<file path="config.mk">
export PLATFORM = ihp-sg13g2
export DESIGN_NAME = dtcm_ctrl
export DESIGN_NICKNAME = d
export VERILOG_FILES = /design/src/rtl/dtcm_ctrl_pkg.sv /design/src/rtl/lsu_align.sv /design/src/rtl/dtcm_ctrl.sv
export SDC_FILE = /design/constraint.sdc
export NUM_CORES = 1
export LEC_CHECK = 0
export BUFFER_PORTS_ARGS = -buffer_cell sg13g2_buf_2
export CAP_MARGIN = 20
export CORE_MARGIN = 18
export CORE_UTILIZATION = 56
export CTS_BUF_LIST = sg13g2_buf_16
export CTS_CLUSTER_DIAMETER = 40
export CTS_CLUSTER_SIZE = 6
export DETAILED_ROUTE_END_ITERATION = 10
export PLACE_DENSITY = 0.92
export SYNTH_ARGS = -nofsm -noshare
export SYNTH_HDL_FRONTEND = slang
export SYNTH_SLANG_ARGS = --single-unit
</file>
<file path="constraint.sdc">
create_clock -name clk -period 2.45 [get_ports clk]
set_clock_uncertainty 0.1 [all_clocks]
set_input_delay 0.245 -clock clk [delete_from_list [all_inputs] [get_ports clk]]
set_output_delay 0.245 -clock clk [all_outputs]
set_load 0.01 [all_outputs]
</file>
<file path="src/rtl/dtcm_ctrl_pkg.sv">
// Shared constants, size encodings and FSM state encodings for the DTCM controller.
package dtcm_ctrl_pkg;

  localparam int DTCM_ADDR_W = 16;
  localparam int ITCM_RAM_DW = 32;
  localparam int ITCM_RAM_MW = ITCM_RAM_DW / 8;
  localparam int ITCM_RAM_AW = DTCM_ADDR_W - 2;

  // LSU access size encodings; SIZE_X is the illegal code
  localparam logic [1:0] SIZE_B = 2'b00;
  localparam logic [1:0] SIZE_H = 2'b01;
  localparam logic [1:0] SIZE_W = 2'b10;
  localparam logic [1:0] SIZE_X = 2'b11;

  typedef enum logic [1:0] {
    DC_IDLE = 2'b00,
    DC_RSP  = 2'b01,
    DC_HOLD = 2'b10
  } dc_state_e;

  // Illegal size, or an address that is not naturally aligned for its size
  function automatic logic access_err(input logic [1:0] size, input logic [1:0] off);
    logic err;
    err = 1'b0;
    case (size)
      SIZE_H:  err = off[0];
      SIZE_W:  err = |off;
      SIZE_X:  err = 1'b1;
      default: err = 1'b0;
    endcase
    return err;
  endfunction

endpackage

</file>
<file path="src/rtl/lsu_align.sv">
// Combinational lane logic: load shift/extend and store replicate/byte-mask.
module lsu_align
  import dtcm_ctrl_pkg::*;
#(
  parameter int DW = ITCM_RAM_DW,
  parameter int MW = ITCM_RAM_MW
) (
  input  logic [1:0]    ld_size_i,
  input  logic [1:0]    ld_off_i,
  input  logic          ld_usign_i,
  input  logic [DW-1:0] raw_i,
  output logic [DW-1:0] rdata_o,
  input  logic [1:0]    st_size_i,
  input  logic [1:0]    st_off_i,
  input  logic [DW-1:0] wdata_i,
  output logic [DW-1:0] din_o,
  output logic [MW-1:0] wem_o
);

  logic [DW-1:0] shifted;

  // Load side: bring the addressed lane down to bit 0, then extend
  always_comb begin
    shifted = raw_i >> {ld_off_i, 3'b000};
    rdata_o = shifted;
    case (ld_size_i)
      SIZE_B:  rdata_o = {{(DW-8){~ld_usign_i & shifted[7]}}, shifted[7:0]};
      SIZE_H:  rdata_o = {{(DW-16){~ld_usign_i & shifted[15]}}, shifted[15:0]};
      default: rdata_o = shifted;
    endcase
  end

  // Store side: replicate the right-aligned data into every lane and select lanes by mask
  always_comb begin
    din_o = wdata_i;
    wem_o = '0;
    case (st_size_i)
      SIZE_B: begin
        din_o = {(DW/8){wdata_i[7:0]}};
        wem_o = MW'(1) << st_off_i;
      end
      SIZE_H: begin
        din_o = {(DW/16){wdata_i[15:0]}};
        wem_o = MW'(3) << {st_off_i[1], 1'b0};
      end
      SIZE_W: begin
        din_o = wdata_i;
        wem_o = '1;
      end
      default: begin
        din_o = wdata_i;
        wem_o = '0;
      end
    endcase
  end

endmodule

</file>
<file path="src/rtl/dtcm_ctrl.sv">
// DTCM SRAM initiator: LSU command channel in, SRAM port out, one response per command.
module dtcm_ctrl
  import dtcm_ctrl_pkg::*;
#(
  parameter int AW  = DTCM_ADDR_W,
  parameter int DW  = ITCM_RAM_DW,
  parameter int MW  = ITCM_RAM_MW,
  parameter int RAW = ITCM_RAM_AW
) (
  input  logic           clk,
  input  logic           rst,
  input  logic           cmd_valid,
  output logic           cmd_ready,
  input  logic           cmd_read,
  input  logic [AW-1:0]  cmd_addr,
  input  logic [1:0]     cmd_size,
  input  logic           cmd_usign,
  input  logic [DW-1:0]  cmd_wdata,
  output logic           rsp_valid,
  input  logic           rsp_ready,
  output logic [DW-1:0]  rsp_rdata,
  output logic           rsp_err,
  output logic           dtcm_ram_we,
  output logic [RAW-1:0] dtcm_ram_addr,
  output logic [DW-1:0]  dtcm_ram_din,
  output logic [MW-1:0]  dtcm_ram_wem,
  input  logic [DW-1:0]  dtcm_ram_dout
);

  dc_state_e      state_q;
  logic           rsp_valid_q;
  logic [DW-1:0]  hold_q;
  logic [RAW-1:0] addr_q;
  logic [RAW-1:0] addr_d;

  logic           ctx_read_q;
  logic           ctx_err_q;
  logic [1:0]     ctx_size_q;
  logic           ctx_usign_q;
  logic [1:0]     ctx_off_q;

  logic           acc;
  logic           cmd_err;
  logic           ram_go;
  logic           st_go;
  logic [DW-1:0]  ld_data;
  logic [DW-1:0]  rsp_live;
  logic [DW-1:0]  st_din;
  logic [MW-1:0]  st_wem;

  // A new command may enter whenever the current response leaves this cycle (or none is pending)
  always_comb begin
    cmd_ready = 1'b0;
    if (!rst) begin
      case (state_q)
        DC_IDLE: cmd_ready = 1'b1;
        DC_RSP:  cmd_ready = rsp_ready;
        DC_HOLD: cmd_ready = rsp_ready;
        default: cmd_ready = 1'b0;
      endcase
    end
  end

  assign acc     = cmd_valid & cmd_ready;
  assign cmd_err = access_err(cmd_size, cmd_addr[1:0]);
  assign ram_go  = acc & ~cmd_err;
  assign st_go   = ram_go & ~cmd_read;

  lsu_align #(
    .DW (DW),
    .MW (MW)
  ) u_align (
    .ld_size_i  (ctx_size_q),
    .ld_off_i   (ctx_off_q),
    .ld_usign_i (ctx_usign_q),
    .raw_i      (dtcm_ram_dout),
    .rdata_o    (ld_data),
    .st_size_i  (cmd_size),
    .st_off_i   (cmd_addr[1:0]),
    .wdata_i    (cmd_wdata),
    .din_o      (st_din),
    .wem_o      (st_wem)
  );

  // SRAM port is driven straight from the accepted command; the address sticks when idle
  always_comb begin
    addr_d = ram_go ? cmd_addr[AW-1:2] : addr_q;
  end

  assign dtcm_ram_we   = st_go;
  assign dtcm_ram_wem  = st_go ? st_wem : '0;
  assign dtcm_ram_din  = st_go ? st_din : '0;
  assign dtcm_ram_addr = addr_d;

  // Stores and erroring commands answer with zero data
  assign rsp_live = (ctx_read_q && !ctx_err_q) ? ld_data : '0;

  // Response mux: live SRAM path in RSP, captured copy while back-pressured
  always_comb begin
    rsp_rdata = '0;
    case (state_q)
      DC_RSP:  rsp_rdata = rsp_live;
      DC_HOLD: rsp_rdata = hold_q;
      default: rsp_rdata = '0;
    endcase
  end

  assign rsp_valid = rsp_valid_q;
  assign rsp_err   = rsp_valid_q & ctx_err_q;

  // Response FSM with registered rsp_valid, hold capture and sticky SRAM address
  always_ff @(posedge clk) begin
    if (rst) begin
      state_q     <= DC_IDLE;
      rsp_valid_q <= 1'b0;
      hold_q      <= '0;
      addr_q      <= '0;
      ctx_err_q   <= 1'b0;
    end else begin
      addr_q <= addr_d;
      if (acc) begin
        ctx_err_q <= cmd_err;
      end
      case (state_q)
        DC_IDLE: begin
          if (acc) begin
            state_q     <= DC_RSP;
            rsp_valid_q <= 1'b1;
          end
        end
        DC_RSP: begin
          if (rsp_ready) begin
            if (!acc) begin
              state_q     <= DC_IDLE;
              rsp_valid_q <= 1'b0;
            end
          end else begin
            hold_q  <= rsp_live;
            state_q <= DC_HOLD;
          end
        end
        DC_HOLD: begin
          if (rsp_ready) begin
            if (acc) begin
              state_q <= DC_RSP;
            end else begin
              state_q     <= DC_IDLE;
              rsp_valid_q <= 1'b0;
            end
          end
        end
        default: begin
          state_q     <= DC_IDLE;
          rsp_valid_q <= 1'b0;
        end
      endcase
    end
  end

  // Per-response context captured at accept
  always_ff @(posedge clk) begin
    if (acc) begin
      ctx_read_q  <= cmd_read;
      ctx_size_q  <= cmd_size;
      ctx_usign_q <= cmd_usign;
      ctx_off_q   <= cmd_addr[1:0];
    end
  end

endmodule

</file>
-- After elaboration in Yosys (flattened, before gate mapping)
Cells that the tools add are included.
- bits in registers: 56
- bits of input ports: 88
- logic and storage cells: 64
- eq/ne operators: 11
- shifts and indexed selects: 3
- mux-type cells: 21
- bitwise gates (word level): 10
- reductions and logical operators: 10
- operators by type and width (cell ; count):
    case mux 32 bit (2 select lines) ; 3
    two-way mux 32 bit ; 2
    right shift 32 x 5 -> 32 bit ; 1
    two-way mux 14 bit ; 1
    case mux 4 bit (3 select lines) ; 1
    two-way mux 2 bit ; 4
    bitwise AND 1 bit ; 6
    == test 2 x 1 -> 1 bit (second input constant) ; 3
    == test 2 bit (second input constant) ; 3
    zero test 2 bit ; 3
    inequality test 2 bit (second input constant) ; 3
    case mux 2 bit (3 select lines) ; 1
    AND reduction 3 bit ; 2
    two-way mux 1 bit ; 5
    two-way mux 4 bit ; 1
    inverter 1 bit ; 4
    case mux 1 bit (2 select lines) ; 2
    OR reduction 2 bit ; 2
    left shift 1 x 2 -> 4 bit (first input constant) ; 1
    left shift 2 x 2 -> 4 bit (first input constant) ; 1
    inequality test 3 bit (second input constant) ; 1
    case mux 1 bit (3 select lines) ; 1
    inequality test 2 x 1 -> 1 bit (second input constant) ; 1
    AND reduction 2 bit ; 1
    2 further kinds ; 2

-- Logic depth before layout (Yosys ltp)
Gate-level depths: netlist of the first run.
- depth after elaboration: 8
- gate-level depth with buffers: 8

-- Cells and area by module
Synthesis of the first run repeated with hierarchy kept, for this count alone.
- cell total of the unflattened synthesis: 532
- area, all modules: 7792.2 µm²
- by module, submodules not included (module ; times used ; cells each ; area each (µm²) ; seq. area each (µm²)):
    dtcm_ctrl ; 1 ; 327 ; 5613.1 ; 2743.4
    lsu_align ; 1 ; 205 ; 2179.1 ; 0.0

-- Worst setup path before layout of the first run
OpenSTA, ideal clock, no wires.
- kind: input to output
- start point: input port rst
- end point: output port dtcm_ram_addr[10]
- arrival time: 1.050 ns
- required time: 2.105 ns
- path slack: 1.055 ns
- stages: 7
- cells stage by stage: buf_8 > nor2_1 > a22oi_1 > buf_1 > nor3_2 > buf_8 > mux2_1
- cells in the longest elaborated chain, start to end: 4
- ends and longest elaborated chain (item ; line ; RTL):
    start, declared ; dtcm_ctrl.sv:11 ; input logic rst,
    two-way mux 1 bit ; dtcm_ctrl.sv:54 ; if (!rst) begin
    bitwise AND 1 bit ; dtcm_ctrl.sv:64 ; assign acc = cmd_valid & cmd_ready;
    bitwise AND 1 bit ; dtcm_ctrl.sv:66 ; assign ram_go = acc & ~cmd_err;
    two-way mux 14 bit ; dtcm_ctrl.sv:87 ; addr_d = ram_go ? cmd_addr[AW-1:2] : addr_q;
    end, declared ; dtcm_ctrl.sv:24 ; output logic [RAW-1:0] dtcm_ram_addr,
Every way passes these cells.

-- Worst setup path after layout of the first run
- start point: register ctx_off_q[1]
- end point: output port rsp_rdata[13]
- cells in the longest elaborated chain, start to end: 5
- ends and longest elaborated chain (item ; line ; RTL):
    start, declared ; dtcm_ctrl.sv:40 ; logic [1:0] ctx_off_q;
    start signal, assigned ; dtcm_ctrl.sv:166 ; ctx_off_q <= cmd_addr[1:0];
    right shift 32 x 5 -> 32 bit (*) ; lsu_align.sv:24 ; shifted = raw_i >> {ld_off_i, 3'b000};
    bitwise AND 1 bit ; lsu_align.sv:27 ; SIZE_B: rdata_o = {{(DW-8){~ld_usign_i & shifted[7]}}, shifted[7:0]};
    case mux 32 bit (2 select lines) (*) ; lsu_align.sv:26 ; case (ld_size_i)
    two-way mux 32 bit (*) ; dtcm_ctrl.sv:96 ; assign rsp_live = (ctx_read_q && !ctx_err_q) ? ld_data : '0;
    case mux 32 bit (2 select lines) (*) ; dtcm_ctrl.sv:101 ; case (state_q)
    end, declared ; dtcm_ctrl.sv:21 ; output logic [DW-1:0] rsp_rdata,
Every way passes the cells marked *; elsewhere a longest branch is shown, timed or not.

==> flow_summary.toml, run 1 <==
[timing]
post-route-period-util = 0.812
period_minus_slack_ps = 1990
drv_fanout = 0
rsz0062_at_grt = "false"
setup_violations = 0
fmax_mhz = 503
hold_viol_final = 0
worst_pin_slew_ps = 469
slew_violations = 0
slew_headroom = 0.813
setup_tns_ps = 0

[clock_tree]
clk_pin_slew_ps = 20
htreeDepth = 3
clock_latency_ps = 170
clk_path_buf_depth = 2
cts_setup_buffers = 0
root_buffer = "buf_16"
cts_tree = "done"
cts_sinks = 56
post_cts_resized = 0
numCtsBuffers = 9
postCtsHoldBufs = 0

[grt]
grt_start_max_net_pins = 9
antenna_found_initial = 0
grt_pass1_vias = 4496
grt_pass1_wl_mm = 31.2
track_usage = 0.117
overflow = 0

[finish]
fillers = 601
nets = 830
final_design_area_no_fill_um2 = 9730
area_growth_pct = 29.2
fin_cells = 740
num_antenna_cells = 0
multiInputGateArea_um2 = 4190
register_area_um2 = 2740
layout-drive-gt1-share = 0.265

[synth]
ys_seq_area_frac = 0.365
syn_area_per_cell_um2 = 15.0
syn_area_um2 = 7530
ys_ff_latch = 56
yosysMostFrequentCell = "nand2_1"
synth_top_cell_area_share = 0.365
synth_cells = 503
ys.flop_type = "dfrbpq_1"
yosys.area.top_type = "dfrbpq_1"
synth_area_leaders = "dfrbpq_1 (36%), mux2_1 (17%), nand2_1 (7.4%)"
yosys_warnings = 1
synth_common_cells = "nand2_1 (77), mux2_1 (72), dfrbpq_1 (56), a21oi_1 (48), a22oi_1 (41)"
ys_types = 31

[placement]
place_hpwl_mm = 16.4
post_dp_cell_area_um2 = 9320
port_buffers = 173
dpl.cell_count = 731
gp_congestion = 0.644

[setup_path]
cp-start-kind = "flop"
rrSetupSlack_ps = 740
r2r_cells = 6
endpoint_kind = "output pin"
criticalPathCategory = "flop to output pin"
cp.required_ps = 2110
worstPathArrival_ps = 1640
crit_path_max_fanout = 8

[die]
die_x_um = 152
die_h_um = 152
tap_cells = 0
die-area_um2 = 23100
fp-row-count = 30
start_util = 0.574
ios = 174
core_um2 = 13100

[route]
routed_wirelength_mm = 20.3
vias = 4614
drc = 0
wl_per_cell_um = 27.4
viasPerCell = 6.24
drt-initial-drc-count = 438
first_pass_iters = 5
ant_nets = 0

[power_and_ir_drop]
powerDensity_nw_per_um2 = 278
p_leak_nw = 279
max-vdd-ir-drop_mv = 5.40
total_power_w = 0.00270

[status]
status = "completed"

[hold_path]
hold_path_class = "input port to flop"
holdPathStages = 2

[flow_run]
drv_cap = 0
## cell type report
cell class	count	share of cell area
flip-flops and latches	56	0.282
tie cells	56	0.0418
inverters	18	0.0103
clock buffers	9	0.0420
repair buffers	215	0.193
multi-input cells	386	0.431
## path summary, 6_finish.rpt
| kind | from | endpoint |
|---|---|---|
| max | ctx_off_q[1] | rsp_rdata[13] |
| min | cmd_usign | ctx_usign_q |
| min reg2reg | hold_q[11] | hold_q[11] |
| max reg2reg | state_q[0] | hold_q[29] |
## cells in the final DEF (no fill, tap or decap)
cell type,count
nor2b_1,18
inv_1,17
mux4_1,2
nand3_1,16
inv_2,1
a221oi_1,1
buf_2,174
nor2_1,23
nand4_1,2
nor3_1,1
nand2_2,4
nor3_2,4
a21oi_1,48
nor4_2,2
buf_1,41
or2_1,13
or4_1,1
mux2_1,72
or3_1,1
tiehi,56
and3_1,1
a22oi_1,41
buf_16,9
o21ai_1,22
nand2b_1,16
nor2_2,2
dfrbpq_1,56
nand2_1,77
and2_1,19
## stage by stage
| step | worst slack, ps | hold WS, ps | util |
|---|---|---|---|
| 2_1_floorplan | 1060 | 163 | - |
| 3_3_place_gp | 681 | 172 | 0.710 |
| 3_5_place_dp | 602 | 183 | 0.710 |
| 4_1_cts | 453 | 166 | 0.741 |
| 5_1_grt | 327 | 161 | 0.741 |
| 6_report | 461 | 174 | 0.741 |
## state kept, by name, summed over array words and instances (netlist names)
signal and cells:
ctx_size_q 2, ctx_off_q 2, ctx_usign_q 1, rsp_valid 1, ctx_err_q 1, addr_q 14
ctx_read_q 1, state_q 2, hold_q 32
## power by group
group | switching, W | internal [W]
registers | 0.0000272 | 0.00131
clock network | 0.000263 | 0.000534
logic | 0.000297 | 0.000274
## layer usage
metal	wire length, µm	GRT usage	vias to the layer above
Metal5	41	0	-
Metal4	1620	0.00532	10
Metal3	8800	0.177	302
Metal2	9800	0.300	2100
Metal1	-	-	2202
## cells by family (layout without fill, tap and decap cells)
group	count (synthesis)	in the layout	share of synthesized area
and+or+nand+nor	200	200	0.228
AOI/OAI and AO/OA	112	112	0.145
muxes	74	74	0.184
buffers and inverters	60	242	0.0776
DFF	56	56	0.365
other	1	56	0.000964
## worst max-delay path: stages, from the launching register on
cell	delay, ps
dfrbpq_1	210
buf_1	210
buf_1	220
buf_1	210
mux2_1	200
or2_1	100
a21oi_1	120
o21ai_1	100
buf_2	110
(Power assumes the default switching activity.)
==> run 2, diff against run 1 <==
- CORE_UTILIZATION: 56 -> 52
- PLACE_DENSITY: 0.92 -> 0.87
- clock period: 2.45 -> 2.1 ns (I/O delays scaled with it)
==> flow_summary.toml, run 2 (same netlist as run 1, synthesis figures left out) <==
[status]
status = "completed"

[timing]
setup_violations = 0
hold_viol_final = 0
post-route-period-util = 0.863
period_minus_slack_ps = 1810
setup_tns_ps = 0
drv_fanout = 0
slew_headroom = 0.830
rsz0062_at_grt = "false"
slew_violations = 0
fmax_mhz = 552
worst_pin_slew_ps = 427
setup_ws_ps = 288

[route]
first_pass_iters = 4
vias = 4376
ant_nets = 0
routed_wirelength_mm = 19.6
drc = 0
drt-initial-drc-count = 331
wl_per_cell_um = 26.5
viasPerCell = 5.91

[power_and_ir_drop]
total_power_w = 0.00314
p_leak_nw = 340
max-vdd-ir-drop_mv = 5.20
powerDensity_nw_per_um2 = 322

[finish]
largest_register_ffs = 32
num_antenna_cells = 0
top_regs = "hold_q: 32 flops, addr_q: 14 flops"
layout-drive-gt1-share = 0.266
regMostFlops = "hold_q"
final_common_cell = "buf_2"
most-common-layout-cells = "buf_2 (174), nand2_1 (77), mux2_1 (72), dfrbpq_1 (56), tiehi (56)"
nets = 830
area_growth_pct = 29.3

[setup_path]
cp-startpoint = "ctx_off_q[1]"
cp-start-kind = "flop"
r2r_cells = 5
crit_path_max_fanout = 8
endpoint_kind = "output pin"
crit_top_cell = "buf_2"
r2r_start = "state_q[0]"
r2r-end = "addr_q[11]"
cpPeakStageDelay_ps = 240
cp_slowest_cell = "dfrbpq_1"
path_cells = "buf_2 > buf_1 > buf_4 > mux2_1 > or2_1 > a21oi_1 > o21ai_1 > buf_2"
criticalPathCategory = "flop to output pin"
cp.required_ps = 1790
rrSetupSlack_ps = 530
worstPathArrival_ps = 1500

[hold_path]
hold_path_class = "input port to flop"
hold_path_startpoint = "cmd_usign"
hold_end = "ctx_usign_q"
holdPathStages = 2

[grt]
overflow = 0
grt_pass1_wl_mm = 29.9
grt_pass1_vias = 4390
antenna_found_initial = 0
grt_start_max_net_pins = 9
track_usage = 0.107

[clock_tree]
clk_path_buf_depth = 2
clk_pin_slew_ps = 30
cts_tree = "done"
cts_sinks = 56
numCtsBuffers = 9
htreeDepth = 3
post_cts_resized = 0
postCtsHoldBufs = 0
clock_latency_ps = 160
root_buffer = "buf_16"
cts_setup_buffers = 0

[placement]
gp_congestion = 0.646
place_ws_ps = 440
place_hpwl_mm = 16.5
port_buffers = 173

[die]
die_h_um = 156
tap_cells = 0
die_x_um = 156
core_um2 = 14100
die-area_um2 = 24400
ios = 174
fp-row-count = 31
start_util = 0.535

[flow_run]
drv_cap = 0
## run 2: changes by cell type in the layout (fill, tap and decap cells not counted)
cell   change
buf_1      -1
buf_4      +1
## run 2: worst max-delay path, delay by kind of cell, from the launching register on
kind | cells | cell delay (ps)
buffers and inverters | 4 | 640
flip-flops | 1 | 240
AO/OA/AOI/OAI | 2 | 190
multiplexers | 1 | 160
AND/OR/NAND/NOR | 1 | 100
## run 2: how the worst max path moves through the flow
stage	slack [ps]	depth (start not counted)	to
4_1_cts	290	8	rsp_rdata[14]
5_1_grt	200	8	rsp_rdata[13]
2_1_floorplan	780	7	dtcm_ram_addr[10]
3_5_place_dp	440	8	dtcm_ram_din[20]
6_report	290	8	rsp_rdata[14]
3_3_place_gp	510	8	dtcm_ram_din[30]
## run 2: stage by stage
step                hold WS, ps   util  cells  cell area [µm²]
floorplan                   163      -    558             7930
global placement            173  0.663    731             9330
detailed placement          178  0.663    731             9330
CTS                         131  0.692    740             9730
global route                130  0.692    740             9730
finish                      141  0.692    740             9730
## run 2: layer usage
metal / routed length [µm] / GRT usage
Metal2: 10300 / 0.277
Metal3: 8380 / 0.163
Metal4: 915 / 0.00131
Metal5: 55 / 0
## run 2: layout make-up
| type | count | area, µm² |
|---|---|---|
| Fill cell | 667 | 4330 |
| Multi-Input combinational cell | 386 | 4190 |
| Sequential cell | 56 | 2740 |
| Timing Repair Buffer | 215 | 1880 |
| Clock buffer | 9 | 408 |
| Tie cell | 56 | 406 |
| Inverter | 18 | 99.8 |
## run 2: report_power, final
group          total, W  internal (W)  switching [W]
sequential      0.00156       0.00153      0.0000349
clock          0.000918      0.000623       0.000295
combinational  0.000657      0.000321       0.000336
total           0.00314       0.00247       0.000666
==> run 3, diff against run 2 <==
- CORE_MARGIN: 18 -> not set
==> flow_summary.toml, run 3 (same netlist as run 1, synthesis figures left out) <==
[status]
status = "completed"

[route]
routed_wirelength_mm = 19.5
viasPerCell = 5.92
ant_nets = 0
wl_per_cell_um = 26.3
vias = 4401
drc = 0
drt-initial-drc-count = 306
first_pass_iters = 4

[power_and_ir_drop]
p_leak_nw = 338
p_clk_frac = 0.293
internal_power_w = 0.00247
max-vdd-ir-drop_mv = 6.69
combinationalPowerShare = 0.211
powerDensity_nw_per_um2 = 322
switching_share = 0.214
power_frac_seq = 0.496
total_power_w = 0.00314
switchingPower_w = 0.000672

[placement]
place_hpwl_mm = 16.1
port_buffers = 173
gp_congestion = 0.664

[grt]
grt_start_max_net_pins = 9
overflow = 0
track_usage = 0.106
grt_pass1_vias = 4342
grt_pass1_wl_mm = 29.3
antenna_found_initial = 0

[finish]
register_area_um2 = 2740
largest_register_ffs = 32
layout-drive-gt1-share = 0.266
top_regs = "hold_q: 32 flops, addr_q: 14 flops"
multiInputGateArea_um2 = 4190
most-common-layout-cells = "buf_2 (176), nand2_1 (77), mux2_1 (72), dfrbpq_1 (56), tiehi (56)"
area_growth_pct = 29.5
regMostFlops = "hold_q"
num_antenna_cells = 0
final_common_cell = "buf_2"
fillers = 685
nets = 833

[setup_path]
worstPathArrival_ps = 1540
endpoint_kind = "output pin"
cpPeakStageDelay_ps = 260
criticalPathCategory = "flop to output pin"
crit_path_max_fanout = 8
crit_family = "buffers and inverters"
cp_slowest_cell = "or4_1"
cp.required_ps = 1790
path_buf_inv = 3
path_cells = "nand2b_1 > a22oi_1 > or4_1 > buf_1 > buf_1 > a21oi_1 > buf_2"
cp-start-kind = "flop"
crit_top_cell = "buf_1"

[timing]
period_minus_slack_ps = 1850
post-route-period-util = 0.880
drv_fanout = 0
fmax_mhz = 541
setup_violations = 0
setup_tns_ps = 0
worst_pin_slew_ps = 449
slew_violations = 0
slew_headroom = 0.821
hold_viol_final = 0
rsz0062_at_grt = "false"

[flow_run]
drv_cap = 0

[clock_tree]
clk_path_buf_depth = 2
htreeDepth = 3
cts_setup_buffers = 0
clock_latency_ps = 160
root_buffer = "buf_16"
cts_tree = "done"
clk_pin_slew_ps = 20
post_cts_resized = 0
cts_sinks = 56
numCtsBuffers = 9
postCtsHoldBufs = 0

[die]
die-area_um2 = 24100
start_util = 0.535
ios = 174
tap_cells = 0
die_x_um = 155
core_um2 = 14100
fp-row-count = 31
die_h_um = 155

[hold_path]
hold_path_class = "input port to flop"
run 3: changes by cell type in the layout (fill, tap and decap cells not counted), sizes merged:
cell	delta
buf	+3
run 3: cell type report:
type | instances | share of cell area
Tie cell | 56 | 0.0417
Clock buffer | 9 | 0.0419
Timing Repair Buffer | 218 | 0.195
Multi-Input combinational cell | 386 | 0.430
Sequential cell | 56 | 0.281
Inverter | 18 | 0.0102
run 3: metal layers:
layer / global-route usage / vias up / share of wire / wire [µm]
Metal1: - / 2209 / - / -
Metal2: 0.271 / 2013 / 0.52 / 10100
Metal3: 0.162 / 179 / 0.43 / 8430
Metal4: 0.00473 / 0 / 0.051 / 987
Metal5: 0 / - / 0 / 0
run 3: metrics by stage:
stage | cell area, µm² | util | worst slack [ps] | hold slack [ps] | std cells
final | 9750 | 0.694 | 251 | 146 | 743
after global routing | 9750 | 0.694 | 129 | 125 | 743
after CTS | 9750 | 0.694 | 272 | 127 | 743
after detailed placement | 9340 | 0.665 | 366 | 178 | 734
after global placement | 9340 | 0.665 | 423 | 171 | 734
after floorplan | 7930 | - | 775 | 163 | 558
run 3: worst register-to-register path, stage by stage (launching register included):
cell and delay [ps]:
dfrbpq_1 250, nand2b_1 90, a22oi_1 240, or3_1 300
buf_1 260, mux2_1 210
run 3: final timing paths:
check | startpoint | to | slack (ps) | depth (start not counted)
max | state_q[0] | dtcm_ram_din[29] | 250 | 7
min | cmd_usign | ctx_usign_q | 150 | 2
max reg2reg | state_q[0] | addr_q[7] | 520 | 5
min reg2reg | hold_q[13] | hold_q[13] | 190 | 2
run 3: power by group through the flow:
stage / logic [W] / registers (W) / clock network, W
global route: 0.000718 / 0.00156 / 0.000975
floorplan: 0.000456 / 0.00155 / 0
finish: 0.000664 / 0.00156 / 0.000921
detailed placement: 0.000650 / 0.00157 / 0
global placement: 0.000630 / 0.00157 / 0
CTS: 0.000656 / 0.00156 / 0.000934
